<file path="config.mk">
export PLATFORM = ihp-sg13g2
export DESIGN_NAME = beam_thresh_loader
export DESIGN_NICKNAME = d
export VERILOG_FILES = /design/src/rtl/beam_thresh_loader.sv
export SDC_FILE = /design/constraint.sdc
export NUM_CORES = 1
export LEC_CHECK = 0
export ABC_AREA = 1
export BUFFER_PORTS_ARGS = -buffer_cell sg13g2_buf_4
export CORE_MARGIN = 18
export CORE_UTILIZATION = 35
export CTS_CLUSTER_DIAMETER = 150
export DETAILED_ROUTE_END_ITERATION = 16
export HOLD_SLACK_MARGIN = 0.12
export PLACE_DENSITY = 0.59
export SLEW_MARGIN = 15
export SYNTH_ARGS = -nofsm -noshare
export SYNTH_HDL_FRONTEND = slang
export SYNTH_SLANG_ARGS = --single-unit
export TNS_END_PERCENT = 50
</file>
<file path="constraint.sdc">
create_clock -name clk_i -period 3.7 [get_ports clk_i]
set_clock_uncertainty 0.2 [all_clocks]
set_input_delay 0.185 -clock clk_i [delete_from_list [all_inputs] [get_ports clk_i]]
set_output_delay 0.185 -clock clk_i [all_outputs]
set_load 0.005 [all_outputs]
</file>
<file path="src/rtl/beam_thresh_loader.sv">
// beam_thresh_loader: stages host-written per-beam thresholds and shifts them into the
// dual-beam trigger cascade, one write strobe per beam then a single update strobe.
module beam_thresh_loader #(
  parameter int          NBEAMS         = 2,
  parameter logic [17:0] DEFAULT_THRESH = 18'd4000,
  parameter string       AUTOLOAD       = "TRUE",
  localparam int         AW             = (NBEAMS > 1) ? $clog2(NBEAMS) : 1
) (
  input  logic          clk_i,
  input  logic          rst_i,
  input  logic          thr_wr_i,
  input  logic          thr_set_i,
  input  logic [AW-1:0] thr_addr_i,
  input  logic [17:0]   thr_dat_i,
  input  logic [1:0]    load_i,
  output logic          busy_o,
  output logic          done_o,
  output logic [35:0]   thresh_o,
  output logic [1:0]    thresh_wr_o,
  output logic [1:0]    thresh_update_o
);
  typedef enum logic [1:0] {IDLE, SHIFT, UPDATE} state_t;
  localparam logic [AW:0]   NB       = (AW+1)'(NBEAMS);
  localparam logic [AW-1:0] LAST     = AW'(NBEAMS - 1);
  localparam logic [1:0]    PEND_RST = (AUTOLOAD == "TRUE") ? 2'b11 : 2'b00;
  state_t        state, state_n;
  logic [1:0]    act, act_n, pend, pend_n, req, wr_n, upd_n;
  logic [AW-1:0] idx, idx_n;
  logic [35:0]   th_n;
  logic [17:0]   stage [2][NBEAMS];
  logic          accept;
  assign req    = pend | load_i;
  assign accept = (state != SHIFT) && (|req);
  always_ff @(posedge clk_i or posedge rst_i)
    if (rst_i) begin
      for (int s = 0; s < 2; s++)
        for (int b = 0; b < NBEAMS; b++)
          stage[s][b] <= DEFAULT_THRESH;
    end else if (thr_wr_i && ({1'b0, thr_addr_i} < NB)) begin
      stage[thr_set_i][thr_addr_i] <= thr_dat_i;
    end
  // Beams go out highest index first so the first word reaches the far end of the cascade.
  always_comb begin
    act_n   = accept ? req : act;
    pend_n  = accept ? 2'b00 : req;
    idx_n   = accept ? LAST : ((state == SHIFT) ? idx - 1'b1 : idx);
    state_n = (state == SHIFT) ? ((idx == '0) ? UPDATE : SHIFT) : (accept ? SHIFT : IDLE);
    wr_n    = (state == SHIFT) ? act : 2'b00;
    upd_n   = (state == UPDATE) ? act : 2'b00;
    th_n    = '0;
    for (int k = 0; k < 2; k++)
      th_n[18*k +: 18] = (state == SHIFT && act[k]) ? stage[k][idx] : 18'd0;
  end
  always_ff @(posedge clk_i or posedge rst_i)
    if (rst_i) begin
      state           <= IDLE;
      act             <= '0;
      idx             <= '0;
      pend            <= PEND_RST;
      busy_o          <= 1'b0;
      done_o          <= 1'b0;
      thresh_o        <= '0;
      thresh_wr_o     <= '0;
      thresh_update_o <= '0;
    end else begin
      state           <= state_n;
      act             <= act_n;
      idx             <= idx_n;
      pend            <= pend_n;
      busy_o          <= state != IDLE;
      done_o          <= |thresh_update_o;
      thresh_o        <= th_n;
      thresh_wr_o     <= wr_n;
      thresh_update_o <= upd_n;
    end
endmodule
</file>
<file path="ihp-sg13g2_excerpts/config.mk">
# From ihp-sg13g2/config.mk (excerpt)
# The design's config.mk overrides what is set with ?=.
export DONT_USE_CELLS += \
sg13g2_lgcp_1 \
sg13g2_sighold \
sg13g2_slgcp_1 \
sg13g2_dfrbp_2
export IO_PLACER_V ?= Metal2
export IO_PLACER_H ?= Metal3
export MIN_ROUTING_LAYER    ?= Metal2
export MAX_ROUTING_LAYER    ?= Metal5
</file>
<file path="ihp-sg13g2_excerpts/tech.lef">
# From ihp-sg13g2/lef/sg13g2_tech.lef (excerpt)
LAYER Metal1
  TYPE ROUTING ;
  DIRECTION HORIZONTAL ;
  PITCH 0.42 ;
  WIDTH 0.16 ;
END Metal1
LAYER Metal2
  TYPE ROUTING ;
  DIRECTION VERTICAL ;
  PITCH 0.48 ;
  WIDTH 0.20 ;
END Metal2
LAYER Metal3
  TYPE ROUTING ;
  DIRECTION HORIZONTAL ;
  PITCH 0.42 ;
  WIDTH 0.20 ;
END Metal3
LAYER Metal4
  TYPE ROUTING ;
  DIRECTION VERTICAL ;
  PITCH 0.48 ;
  WIDTH 0.20 ;
END Metal4
LAYER Metal5
  TYPE ROUTING ;
  DIRECTION HORIZONTAL ;
  PITCH 0.42 ;
  WIDTH 0.20 ;
END Metal5
# From ihp-sg13g2/lef/sg13g2_stdcell.lef (excerpt)
SITE CoreSite
  CLASS CORE ;
  SIZE 0.48 BY 3.78 ;
END CoreSite
</file>
<file path="ihp-sg13g2_excerpts/setRC.tcl">
# From ihp-sg13g2/setRC.tcl (excerpt)
# kohm/um and pF/um, for estimates until the routed wires are extracted.
set_layer_rc -layer Metal2 -resistance 2.53519E-03 -capacitance 1.69121E-04
set_layer_rc -layer Metal3 -resistance 1.54329E-03 -capacitance 1.82832E-04
set_layer_rc -layer Metal4 -resistance 6.31424E-04 -capacitance 1.66454E-04
set_layer_rc -layer Metal5 -resistance 6.84051E-04 -capacitance 8.57431E-05
set_wire_rc -signal -resistance 2.07259E-03 -capacitance 1.73072E-04
set_wire_rc -clock -resistance 2.48603E-03 -capacitance 1.44812E-04
</file>
<file path="ihp-sg13g2_excerpts/cells.lib">
/* An excerpt, not the whole library; the values are those that the flow read. It holds, for a
   selection of cell families, the type with the most instances after synthesis of the first run. It
   also covers part of the worst setup path after layout of the first run. Delay tables are given
   for some arcs of that path, cut to the rows and columns near its slews and loads. Other cells,
   attributes and tables are omitted. */
/* ihp-sg13g2/lib/sg13g2_stdcell_typ_1p20V_25C.lib */
library (sg13g2_stdcell_typ_1p20V_25C) {
  delay_model : table_lookup;
  capacitive_load_unit (1,pf);
  leakage_power_unit : "1pW";
  time_unit : "1ns";
  voltage_unit : "1V";
  nom_temperature : 25;
  nom_voltage : 1.2;
  operating_conditions (sg13g2_stdcell_typ_1p20V_25C) {
    process : 1;
    temperature : 25;
    voltage : 1.2;
  }
  lu_table_template (TIMING_DELAY_7x7ds1) {
    variable_1 : input_net_transition;
    variable_2 : total_output_net_capacitance;
  }
  cell (sg13g2_a21oi_1) {
    area : 9.072;
    cell_leakage_power : 114.477;
    pin (Y) {
      direction : "output";
      function : "!((A1*A2)+B1)";
      max_capacitance : 0.3;
    }
    pin (A1) {
      direction : "input";
      capacitance : 0.00301392;
      rise_capacitance : 0.00298592;
      fall_capacitance : 0.00304192;
    }
    pin (A2) {
      direction : "input";
      capacitance : 0.00304949;
      rise_capacitance : 0.00309582;
      fall_capacitance : 0.00300316;
    }
    pin (B1) {
      direction : "input";
      capacitance : 0.00287829;
      rise_capacitance : 0.0029488;
      fall_capacitance : 0.00280779;
    }
  }
  cell (sg13g2_buf_1) {
    area : 7.2576;
    pin (X) {
      direction : "output";
      function : "A";
      max_capacitance : 0.3;
      timing () {
        related_pin : "A";
        timing_sense : positive_unate;
        timing_type : combinational;
        cell_rise (TIMING_DELAY_7x7ds1) {
          index_1 ("0.0186, 0.0966");
          index_2 ("0.0234, 0.039");
          values ( \
            "0.115315, 0.158891", \
            "0.149228, 0.192875" \
          );
        }
      }
    }
    pin (A) {
      direction : "input";
      capacitance : 0.00226339;
      rise_capacitance : 0.00229273;
      fall_capacitance : 0.00223405;
    }
  }
  cell (sg13g2_buf_4) {
    area : 14.5152;
    pin (X) {
      direction : "output";
      function : "A";
      max_capacitance : 1.2;
      timing () {
        related_pin : "A";
        timing_sense : positive_unate;
        timing_type : combinational;
        cell_fall (TIMING_DELAY_7x7ds1) {
          index_1 ("0.0186, 0.0966");
          index_2 ("0.001, 0.0936");
          values ( \
            "0.0624446, 0.126646", \
            "0.0998451, 0.165055" \
          );
        }
      }
    }
    pin (A) {
      direction : "input";
      capacitance : 0.00370215;
      rise_capacitance : 0.0038592;
      fall_capacitance : 0.00354511;
    }
  }
  cell (sg13g2_dfrbpq_1) {
    area : 48.9888;
    cell_leakage_power : 510.516;
    pin (Q) {
      direction : "output";
      function : "IQ";
      max_capacitance : 0.3;
    }
    pin (CLK) {
      direction : "input";
      capacitance : 0.00276968;
      rise_capacitance : 0.00296935;
      fall_capacitance : 0.00253673;
    }
    pin (D) {
      direction : "input";
      capacitance : 0.00141962;
      rise_capacitance : 0.00140953;
      fall_capacitance : 0.00142972;
    }
    pin (RESET_B) {
      direction : "input";
      capacitance : 0.00508666;
      rise_capacitance : 0.00509659;
      fall_capacitance : 0.00507838;
    }
    ff (IQ,IQN) {
      clear : "RESET_B'";
      clocked_on : "CLK";
      next_state : "D";
    }
  }
  cell (sg13g2_dlygate4sd3_1) {
    area : 16.3296;
    pin (X) {
      direction : "output";
      function : "A";
      max_capacitance : 0.3;
      timing () {
        related_pin : "A";
        timing_sense : positive_unate;
        timing_type : combinational;
        cell_rise (TIMING_DELAY_7x7ds1) {
          index_1 ("0.0186, 0.0966");
          index_2 ("0.001, 0.0234");
          values ( \
            "0.345051, 0.422955", \
            "0.385669, 0.463611" \
          );
        }
        cell_fall (TIMING_DELAY_7x7ds1) {
          index_1 ("0.0186, 0.0966, 0.174");
          index_2 ("0.001, 0.0234, 0.039");
          values ( \
            "0.35893, 0.437052, 0.476526", \
            "0.402075, 0.480173, 0.51913", \
            "0.438218, 0.516379, 0.555918" \
          );
        }
      }
    }
    pin (A) {
      direction : "input";
      capacitance : 0.00150175;
      rise_capacitance : 0.00148316;
      fall_capacitance : 0.00152035;
    }
  }
  cell (sg13g2_inv_1) {
    area : 5.4432;
    cell_leakage_power : 63.0032;
    pin (Y) {
      direction : "output";
      function : "!(A)";
      max_capacitance : 0.3;
    }
    pin (A) {
      direction : "input";
      capacitance : 0.00286745;
      rise_capacitance : 0.0029192;
      fall_capacitance : 0.00281571;
    }
  }
  cell (sg13g2_inv_2) {
    area : 7.2576;
    pin (Y) {
      direction : "output";
      function : "!(A)";
      max_capacitance : 0.6;
      timing () {
        related_pin : "A";
        timing_sense : negative_unate;
        timing_type : combinational;
        cell_rise (TIMING_DELAY_7x7ds1) {
          index_1 ("0.0186, 0.0966");
          index_2 ("0.001, 0.0468, 0.078");
          values ( \
            "0.0178818, 0.0843021, 0.127549", \
            "0.0336635, 0.126716, 0.171697" \
          );
        }
      }
    }
    pin (A) {
      direction : "input";
      capacitance : 0.00567488;
      rise_capacitance : 0.0057764;
      fall_capacitance : 0.00557335;
    }
  }
  cell (sg13g2_nand2_1) {
    area : 7.2576;
    cell_leakage_power : 81.2456;
    pin (Y) {
      direction : "output";
      function : "!(A*B)";
      max_capacitance : 0.3;
      timing () {
        related_pin : "A";
        timing_sense : negative_unate;
        timing_type : combinational;
        cell_rise (TIMING_DELAY_7x7ds1) {
          index_1 ("0.0186, 0.0966");
          index_2 ("0.001, 0.0234");
          values ( \
            "0.022718, 0.0868603", \
            "0.0437056, 0.129513" \
          );
        }
        cell_fall (TIMING_DELAY_7x7ds1) {
          index_1 ("0.0966, 0.174, 0.3294");
          index_2 ("0.001, 0.0234");
          values ( \
            "0.0529312, 0.165599", \
            "0.0657727, 0.201198", \
            "0.083334, 0.257155" \
          );
        }
      }
    }
    pin (A) {
      direction : "input";
      capacitance : 0.00288593;
      rise_capacitance : 0.00292764;
      fall_capacitance : 0.00284422;
    }
    pin (B) {
      direction : "input";
      capacitance : 0.00297812;
      rise_capacitance : 0.00309603;
      fall_capacitance : 0.0028602;
    }
  }
  cell (sg13g2_nor2_1) {
    area : 7.2576;
    cell_leakage_power : 82.9235;
    pin (Y) {
      direction : "output";
      function : "!(A+B)";
      max_capacitance : 0.3;
    }
    pin (A) {
      direction : "input";
      capacitance : 0.00304068;
      rise_capacitance : 0.00301218;
      fall_capacitance : 0.00306918;
    }
    pin (B) {
      direction : "input";
      capacitance : 0.00291906;
      rise_capacitance : 0.00299277;
      fall_capacitance : 0.00284534;
    }
  }
}
</file>
======== Word level (Yosys, flattened, before mapping) ========
Cells that the tools add are included.
operators by class
  $lt $le $gt $ge ......................... 5
  reductions and logical operators ........ 9
  equal/unequal tests ..................... 3
  multiplexer cells ....................... 21
  bitwise logic cells ..................... 4
  add/subtract/negate cells ............... 1
operators by type and width
  kind                                                         number
  two-way mux 18 bit                                           9
  bitwise mux 72 bit                                           1
  demux 36 bit (select 1 bit)                                  1
  two-way mux 36 bit                                           1
  demux 18 bit (select 1 bit)                                  1
  two-way mux 2 bit                                            5
  greater-or-equal comparator 2 bit (second input constant)    3
  NOT 1 -> 2 bit                                               3
  logical AND 1 bit                                            5
  less-than comparator 2 x 1 -> 1 bit (second input constant)  2
  nonzero test 2 bit                                           2
  OR reduction 2 bit                                           2
  two-way mux 1 bit                                            3
  == test 2 x 1 -> 1 bit (second input constant)               1
  == test 2 bit (second input constant)                        1
  inequality test 2 x 1 -> 1 bit (second input constant)       1
  OR 2 bit                                                     1
  subtractor 1 bit (second input constant)                     1
word-level totals
  word-level logic and storage cells ...... 56
  register bits after elaboration ......... 121

======== Logic depth before layout (Yosys ltp) ========
Gate-level depths: netlist of the first run.
  depth in word-level cells ............... 8
  gate-level depth with buffers ........... 7
  gate-level depth less buffers ........... 5

======== Worst setup path after synthesis of the first run ========
Ideal clock, no wire load.
  kind .................................... input port to flip-flop
  start point ............................. input thr_wr_i
  end point ............................... register stage[54] (netlist name)
  data required time ...................... 3.382 ns
  stages on the path ...................... 6
  path buffers ............................ 1
  slack ................................... 2.674 ns
  arrival ................................. 0.709 ns
  library setup time ...................... 0.118 ns
  path through ............................ inv_4 -> nor3_2 -> inv_4 -> buf_8 -> nand2_2 -> nand2_2
RTL lines
  element                        RTL line  source
  start, declared                11        input logic thr_wr_i,
  end signal, assigned by index  40        stage[thr_set_i][thr_addr_i] <= thr_dat_i;
  end, declared                  30        logic [17:0] stage [2][NBEAMS];

======== Final worst setup path of the first run ========
  start point ............................. input thr_addr_i
  end point ............................... register stage[35] (netlist name)
between the ends
  cells in the longest elaborated chain, start to end .. 8
  elaborated cells between the ends (all ways) .. 9
RTL lines
  element                                                                                                                RTL line  source
  start, declared                                                                                                        13        input logic [AW-1:0] thr_addr_i,
  NOT 1 -> 2 bit (implied by the code) (*)                                                                               40
  greater-or-equal comparator 2 bit (implied by the code) / less-than comparator 2 x 1 -> 1 bit (equally long branches)  40
  logical AND 1 bit (implied by the code)                                                                                40
  two-way mux 18 bit (implied by the code)                                                                               40
  demux 18 bit (select 1 bit) (*)                                                                                        40
  two-way mux 36 bit (implied by the code) (*)                                                                           40
  demux 36 bit (select 1 bit) (*)                                                                                        40
  bitwise mux 72 bit (*)                                                                                                 40
Mark *: on every way between the ends. The rest lies on a longest branch, timed or not.
A chain may end at the register's enable or synchronous reset.

======== The excerpt's cells in the synthesized netlist of the first run ========
instances and area
  library cell                   number  total area (µm²)
  nand2_1                        226     1640.2
  dfrbpq_1                       121     5927.6
  inv_1                          40      217.7
  a21oi_1                        36      326.6
  nor2_1                         29      210.5
  buf_1                          11      79.8
  buf_4                          2       29.0
  inv_2                          2       14.5
  types not in the excerpt (10)  59      631.4
  total                          526     9077.4

======== Worst setup path after layout of the first run, arc by arc ========
With extracted wires. A load is pins plus wire; the timer also models wire resistance, so a delay can differ from the table's value at that load.
start of the path
  kind .................................... input port to flip-flop
  input arrival ........................... 0.1850 ns
arcs
  library cell   pins  edges       wire delay to the input (ns)  slew at the input (ns)  fanout  output load (pF)  arc delay (ns)
  dlygate4sd3_1  A->X  fall->fall  0.0001                        0.0001                  1       0.0066            0.3682
  buf_4          A->X  fall->fall  0.0001                        0.0467                  4       0.0183            0.0879
  inv_1          A->Y  fall->rise  0.0001                        0.0290                  2       0.0097            0.0494
  nand3_1        A->Y  rise->fall  0.0001                        0.0475                  3       0.0102            0.1107
  dlygate4sd3_1  A->X  fall->fall  0.0001                        0.1065                  2       0.0101            0.4383
  inv_2          A->Y  fall->rise  0.0000                        0.0574                  3       0.0102            0.0418
  buf_1          A->X  rise->rise  0.0000                        0.0339                  7       0.0364            0.1582
  nand2_1        A->Y  rise->fall  0.0004                        0.1539                  1       0.0043            0.0813
  dlygate4sd3_1  A->X  fall->fall  0.0000                        0.0587                  1       0.0068            0.4013
  nand2_1        A->Y  fall->rise  0.0001                        0.0474                  1       0.0019            0.0334
  dlygate4sd3_1  A->X  rise->rise  0.0000                        0.0298                  1       0.0036            0.3599
at the end point
  arrival ................................. 2.3165 ns
  data required time ...................... 3.7477 ns
  slack ................................... 1.4312 ns

==> summary.md, run 1 <==
## Run status
* **run status** finished with violations
* **violated checks** fanout limit

## GRT
* **number of global-route vias before repair** 4,552
* **maximum number of pins on one net before global-route repair** 17
* **wire length of the first global-routing pass** 30,800 um
* **combined global-route utilization of all metal layers** 0.0692
* **initial antenna violation count** 0
* **total global routing overflow** 0

## Timing
* **highest clock rate** 441 MHz
* **Slew @ Worst Pin** 0.282 ns
* **number of max-fanout violations in the final report** 1
* **final critical delay including setup and external delays** 2.27 ns
* **setup TNS** 0 ns
* **number of failing hold endpoints at the final stage** 0
* **setup-violating endpoint count in the final report** 0
* **count of final max-slew check failures** 0
* **unrepaired setup endpoints after global routing** false
* **period utilization** 0.613
* **max_slew headroom** 0.888

## Synthesis
* **portion of netlist area occupied by mux cells** 0
* **instance count of the mapped netlist** 526
* **cell with the most instances after synthesis** nand2_1
* **Synth top area share** 0.653
* **part of the Yosys area used for sequential elements** 0.653
* **area share of xor/xnor cells in the synthesized design** 0
* **synthesized area divided by synthesized cell count** 17.3 um2
* **netlist area before placement** 9080 um2
* **Synth warnings** 1
* **cell type with the highest aggregate area in the netlist** dfrbpq_1
* **Post-synth top flop** dfrbpq_1
* **main combinational cell family by area after synthesis** simple AND/OR/NAND/NOR gates
* **number of different library cells in the post-synthesis netlist** 18
* **Compound-Gate Fraction of Synth Area** 0.0540
* **cell types with the highest counts after synthesis** nand2_1 (226), dfrbpq_1 (121), inv_1 (40)
* **simple-gate area share of the yosys netlist** 0.241
* **nets in the synthesized netlist** 551
* **ranking of synthesized cells by area** dfrbpq_1 (65%), nand2_1 (18%), a21oi_1 (3.6%)
* **post-synthesis register bit count** 121

## Routing
* **First-pass DRT Iterations** 4
* **number of nets with antenna violations after detailed routing** 0
* **DR DRC count** 0
* **total wirelength of the detailed-routed design** 19,300 um
* **sum of Metal4 wire segment lengths after detailed routing** 219 um
* **number of DRC markers in iteration 0** 152
* **Detail Route Metal3 WL** 8390 um
* **DR vias/cell** 5.27
* **Via Count** 4,212
* **average routed wire per standard cell** 24.1 um
* **length of routed wiring on Metal2** 10,700 um

## Floorplanning
* **overall die width** 197 um
* **number of placed I/O pins** 67
* **Core Footprint** 25,500 um2
* **number of well taps** 0
* **Core Rows** 42
* **y dimension of the die** 197 um
* **starting utilization of the core area** 0.356
* **total die area** 38,800 um2

## Setup path
* **worst setup path category** in2reg
* **crit path max-delay cell type** dlygate4sd3_1
* **count of buffer and inverter cells on the critical path** 8
* **chain of cells forming the critical path** dlygate4sd3_1 -> buf_4 -> inv_1 -> nand3_1 -> dlygate4sd3_1 -> inv_2 -> buf_1 -> nand2_1 -> dlygate4sd3_1 -> nand2_1 -> dlygate4sd3_1
* **Most common cell on crit path** dlygate4sd3_1
* **longest individual stage delay on the worst path** 0.44 ns
* **type of element capturing the critical path** flip-flop
* **CP top delay family** buffers and inverters
* **Crit Path Max Fanout** 7
* **kind of start point of the critical path** input port
* **critical path required time** 3.75 ns
* **arrival time of the worst setup path** 2.32 ns

## Final layout
* **Antenna diodes** 0
* **nets** 820
* **layout cell share with drive strength beyond 1** 0.180
* **growth of design area from synthesis to finish** 51.1%
* **post-layout utilization of the core** 0.537
* **number of fill cells in the layout** 1,386

## Clock network
* **buffer cell driving the clock tree root** buf_8
* **total CTS buffers** 49
* **H-tree level count** 5
* **number of hold buffers added after CTS** 121
* **Num Clock Sinks** 121
* **TritonCTS clock tree** built
* **Setup Buffers After CTS** 0
* **worst skew pair latency** 0.37 ns
* **clock slew at the register clock pins of the worst setup and hold paths** 0.02 ns
* **post-cts sizing count** 0
* **number of buffers between clock root and the deepest sink** 3

## Power
* **Pwr per Cell Area** 314 nW/um2
* **VDD IR-drop max** 12,900 uV
* **leakage power total** 0.865 uW

## Placed design
* **Port Buf Inserts** 66
* **HPWL after detailed placement** 12,900 um
* **gp weighted congestion** 0.464

## Run
* **max-cap violations** 0

## Hold path
* **type of the worst min-delay path** reg2reg

-- routing by layer --
layer / GRT usage / share of wire / vias to the layer above
Metal5: 0 / 0 / -
Metal4: 0.000571 / 0.011 / 0
Metal3: 0.108 / 0.43 / 43
Metal1: - / - / 2254
Metal2: 0.176 / 0.55 / 1915
-- layout make-up --
class                      instances  area (um2)  share of cell area
sequential                       121        5930               0.432
multi-input combinational        339        2670               0.195
inverter                          45         265              0.0193
clock inverter                     7        38.1             0.00278
clock buffer                      49        1500               0.110
timing repair buffer             239        3310               0.241
-- power by group --
| part | switching [uW] | total (uW) | internal, uW |
|---|---|---|---|
| registers | 47.7 | 2050 | 2000 |
| logic | 164 | 475 | 310 |
| clock network | 498 | 1780 | 1280 |
-- final timing paths --
path / start / to / slack [ns] / cells past startpoint
setup / recovery: thr_addr_i / stage[35] / 1.43 / 11
hold / removal: stage[37] / stage[37] / 0.11 / 2
setup reg to reg: state[1] / thresh_o[34] / 1.75 / 8
hold reg to reg: stage[37] / stage[37] / 0.11 / 2
max in group asynchronous: rst_i / thresh_update_o[0] / 2.02 / 7
min in group asynchronous: rst_i / stage[62] / 0.33 / 3
-- worst register-to-register path, stage delays in order, from the launching register on --
cell and delay (ns):
dfrbpq_1 0.17, dlygate4sd3_1 0.41, inv_2 0.04, nand2_1 0.17
inv_4 0.07, nand2_2 0.12, buf_1 0.18, a21oi_1 0.09
dlygate4sd3_1 0.38
-- cell families (layout without fill, tap and decap cells) --
family                 after synthesis  count (layout)
buffers and inverters               66             340
AOI/OAI and AO/OA                   54              54
and+or+nand+nor                    285             285
DFF                                121             121
-- stage by stage --
step	hold WS [ns]	cells	setup slack (ns)	instance area (um2)	total power [uW]
global placement	0.0770	623	2.06	10200	2340
floorplan	0.0655	526	1.03	9080	2180
global route	0.132	800	1.33	13700	4450
finish	0.114	800	1.43	13700	4310
detailed placement	0.0797	623	2.02	10200	2350
CTS	0.121	800	1.49	13700	4320
-- registers in the layout, summed over array words and instances (netlist names) --
name             flops
stage               72
done_o               1
thresh_o            36
state                2
idx                  1
act                  2
pend                 2
thresh_wr_o          2
busy_o               1
thresh_update_o      2
-- layout by cell type, fill, tap and decap left out --
cell type      netlist  routed
dfrbpq_1           121     121
a21oi_1             36      36
nor2_1              29      29
nor2b_1              1       1
inv_4                3       3
or2_1                1       1
buf_1               11      52
inv_1               40      47
nand2_2             22      22
inv_2                2       2
buf_4                2      66
nor3_2               2       2
dlygate4sd3_1        0     121
nand3_1              2       2
o21ai_1             18      18
nand2_1            226     226
and3_1               2       2
buf_8                2      33
buf_16               0      16
Power figures use the tool's default switching activity.
==> run 2, diff against run 1 <==
- ABC_AREA: 1 -> 0
- clock period: 3.7 -> 2.1 ns (I/O delays scaled with it)
==> run 2 against run 1 <==
Net effect:
- the flow still finishes with violations (fanout limit)
- wire length shrank 15%
- synthesized cell count shrank 30%
- first-iteration DRC count shrank 15%
- via count shrank 20%
- synthesized area shrank 4.4%
- count of clock-buffer cells in the layout is the same
- register-to-register slack lost 0.99 ns
- sequential power grew 78%
- combinational power grew 68%
- die area shrank 3.6%
- non-clock buffer count shrank 26
- clock power grew 76%
- highest routed layer unchanged
==> summary.md, run 2 <==
## Setup path
* **type of element capturing the critical path** flip-flop
* **kind of start point of the critical path** input port
* **worst setup path category** in2reg
* **origin of the worst setup path** thr_wr_i
* **Crit Path Max Fanout** 6, -1
* **arrival time of the worst setup path** 1.90 ns, -0.42 ns
* **critical path required time** 2.14 ns, -1.61 ns
* **worst reg2reg startpoint** thresh_update_o[0]

## Floorplanning
* **Core Footprint** 24,300 um2, -4.7%
* **overall die width** 193 um, -1.8%
* **total die area** 37,400 um2, -3.6%
* **Core Rows** 41, -2.4%
* **starting utilization of the core area** 0.357, +0.00103
* **number of well taps** 0, unchanged
* **number of placed I/O pins** 67, unchanged
* **y dimension of the die** 193 um, -1.8%

## Final layout
* **register name with the most flops** stage
* **Antenna diodes** 0, unchanged
* **footprint of the flip-flops and latches** 5930 um2, unchanged
* **growth of design area from synthesis to finish** 48.6%
* **max reg flops** 72, unchanged
* **most frequent cells in the layout** dfrbpq_1 (121), dlygate4sd3_1 (100), buf_4 (66)
* **most common cell after layout, fill and taps aside** dfrbpq_1
* **number of fill cells in the layout** 1,308, -5.6%
* **biggest registers after layout** stage: 72 flops, thresh_o: 36 flops
* **layout cell share with drive strength beyond 1** 0.209, +0.0288
* **combined area of the multi-input logic cells** 2470 um2, -7.5%
* **nets** 633, -23%

## Hold path
* **Hold Startpoint** stage[39]
* **type of the worst min-delay path** reg2reg

## Clock network
* **Num Clock Sinks** 121, unchanged
* **worst skew pair latency** 0.37 ns, about the same
* **total CTS buffers** 49, unchanged
* **number of buffers between clock root and the deepest sink** 3, unchanged
* **post-cts sizing count** 0, unchanged
* **clock slew at the register clock pins of the worst setup and hold paths** 0.02 ns, about the same
* **buffer cell driving the clock tree root** buf_8
* **TritonCTS clock tree** built
* **H-tree level count** 5, unchanged

## GRT
* **total global routing overflow** 0, unchanged
* **wire length of the first global-routing pass** 25,900 um, -16%
* **combined global-route utilization of all metal layers** 0.0618, -0.00740
* **number of global-route vias before repair** 3,814, -16%
* **maximum number of pins on one net before global-route repair** 17, unchanged
* **initial antenna violation count** 0, unchanged

## Synthesis
* **instance count of the mapped netlist** 366, -30%
* **cell with the most instances after synthesis** dfrbpq_1
* **Synth top area share** 0.683, +0.0303
* **synthesized area divided by synthesized cell count** 23.7 um2, +37%
* **Post-synth top flop** dfrbpq_1
* **part of the Yosys area used for sequential elements** 0.683, +0.0303
* **nets in the synthesized netlist** 391, -29%
* **Synth warnings** 1, unchanged
* **portion of netlist area occupied by mux cells** 0.127, +0.127
* **area share of xor/xnor cells in the synthesized design** 0, unchanged
* **simple-gate area share of the yosys netlist** 0.0962, -0.144
* **netlist area before placement** 8670 um2, -4.4%
* **post-synthesis register bit count** 121, unchanged
* **main combinational cell family by area after synthesis** multiplexers
* **ranking of synthesized cells by area** dfrbpq_1 (68%), mux2_1 (11%), o21ai_1 (3.6%)
* **cell types with the highest counts after synthesis** dfrbpq_1 (121), mux2_1 (52), nor2_1 (37)
* **number of different library cells in the post-synthesis netlist** 24, +6
* **Compound-Gate Fraction of Synth Area** 0.0617, +0.00773
* **cell type with the highest aggregate area in the netlist** dfrbpq_1

## Timing
* **unrepaired setup endpoints after global routing** false
* **max_slew headroom** 0.879, -0.00898
* **slack of the critical path** 0.238 ns, -1.19 ns
* **number of failing hold endpoints at the final stage** 0, unchanged
* **final critical delay including setup and external delays** 1.86 ns
* **highest clock rate** 537 MHz
* **setup-violating endpoint count in the final report** 0, unchanged
* **period utilization** 0.887
* **count of final max-slew check failures** 0, unchanged
* **setup TNS** 0 ns, unchanged
* **Slew @ Worst Pin** 0.304 ns, +0.0225 ns
* **number of max-fanout violations in the final report** 1, unchanged

## Routing
* **DR vias/cell** 5.52, +4.9%
* **number of DRC markers in iteration 0** 129, -15%
* **average routed wire per standard cell** 26.9 um, +11%
* **First-pass DRT Iterations** 4, unchanged
* **DR DRC count** 0, unchanged
* **Via Count** 3,385, -20%
* **number of nets with antenna violations after detailed routing** 0, unchanged
* **total wirelength of the detailed-routed design** 16,500 um, -15%

## Placed design
* **Port Buf Inserts** 66, unchanged
* **gp weighted congestion** 0.484, +4.3%
* **Post-Place Worst Slack** 0.824 ns, -1.19 ns
* **HPWL after detailed placement** 10,900 um, -16%

## Power
* **post-layout power** 7590 uW, +76%
* **VDD IR-drop max** 4400 uV, -66%
* **leakage power total** 0.842 uW, -2.8%
* **Pwr per Cell Area** 589 nW/um2, +88%

## Run status
* **violated checks** fanout limit
* **run status** finished with violations

## Run
* **max-cap violations** 0, unchanged

## run 2: metal layers
layer   vias up  GRT usage  routed length (um)
Metal4        0          0                  22
Metal3        9     0.0989                7370
Metal2     1543      0.154                9080
Metal1     1833          -                   -
Metal5        -          0                   0
## run 2: per-stage QoR
| step | instance area (um2) | utilization | std cells | hold slack (ns) |
|---|---|---|---|---|
| floorplan | 8680 | - | 366 | -0.0141 |
| global placement | 9720 | 0.399 | 457 | 0.0716 |
| detailed placement | 9720 | 0.399 | 457 | 0.0779 |
| CTS | 12800 | 0.527 | 609 | 0.120 |
| global route | 12900 | 0.530 | 613 | 0.121 |
| finish | 12900 | 0.530 | 613 | 0.109 |
## run 2: worst paths after layout
kind | to | slack (ns) | cells past startpoint
setup / recovery | stage[26] | 0.24 | 8
hold reg to reg | thresh_o[3] | 0.11 | 2
max in group asynchronous | stage[48] | 0.90 | 6
min in group asynchronous | stage[13] | 0.20 | 3
hold / removal | thresh_o[3] | 0.11 | 2
setup reg to reg | done_o | 0.76 | 3
## run 2: final cells by class
type | count | share of cell area
inverters | 3 | 0.00141
repair buffers | 213 | 0.227
multi-input cells | 220 | 0.192
flip-flops and latches | 121 | 0.460
clock buffers | 49 | 0.117
clock inverters | 7 | 0.00296
## run 2: what timing repair did
item                                   in CTS  in global routing
setup buffers                               0                  0
endpoints found under the hold margin     117                  5
hold buffers                               96                  4
## run 2: logic make-up (layout without fill, tap and decap cells)
logic type,after synthesis,in the layout
DFF,121,121
AOI/OAI and AO/OA,59,59
buffers and inverters,25,272
muxes,60,60
and+or+nand+nor,101,101
## run 2: power by group
group          total, uW  internal, uW  switching (uW)
Clock               3140          2260             877
Combinational        798           556             242
Sequential          3650          3550             105
Total               7590          6370            1220
## run 2: worst max-delay path: stages
cell           delay [ns]
dlygate4sd3_1        0.37
buf_4                0.11
nand3b_1             0.19
dlygate4sd3_1        0.49
buf_1                0.14
nand2_1              0.06
o21ai_1              0.05
dlygate4sd3_1        0.39
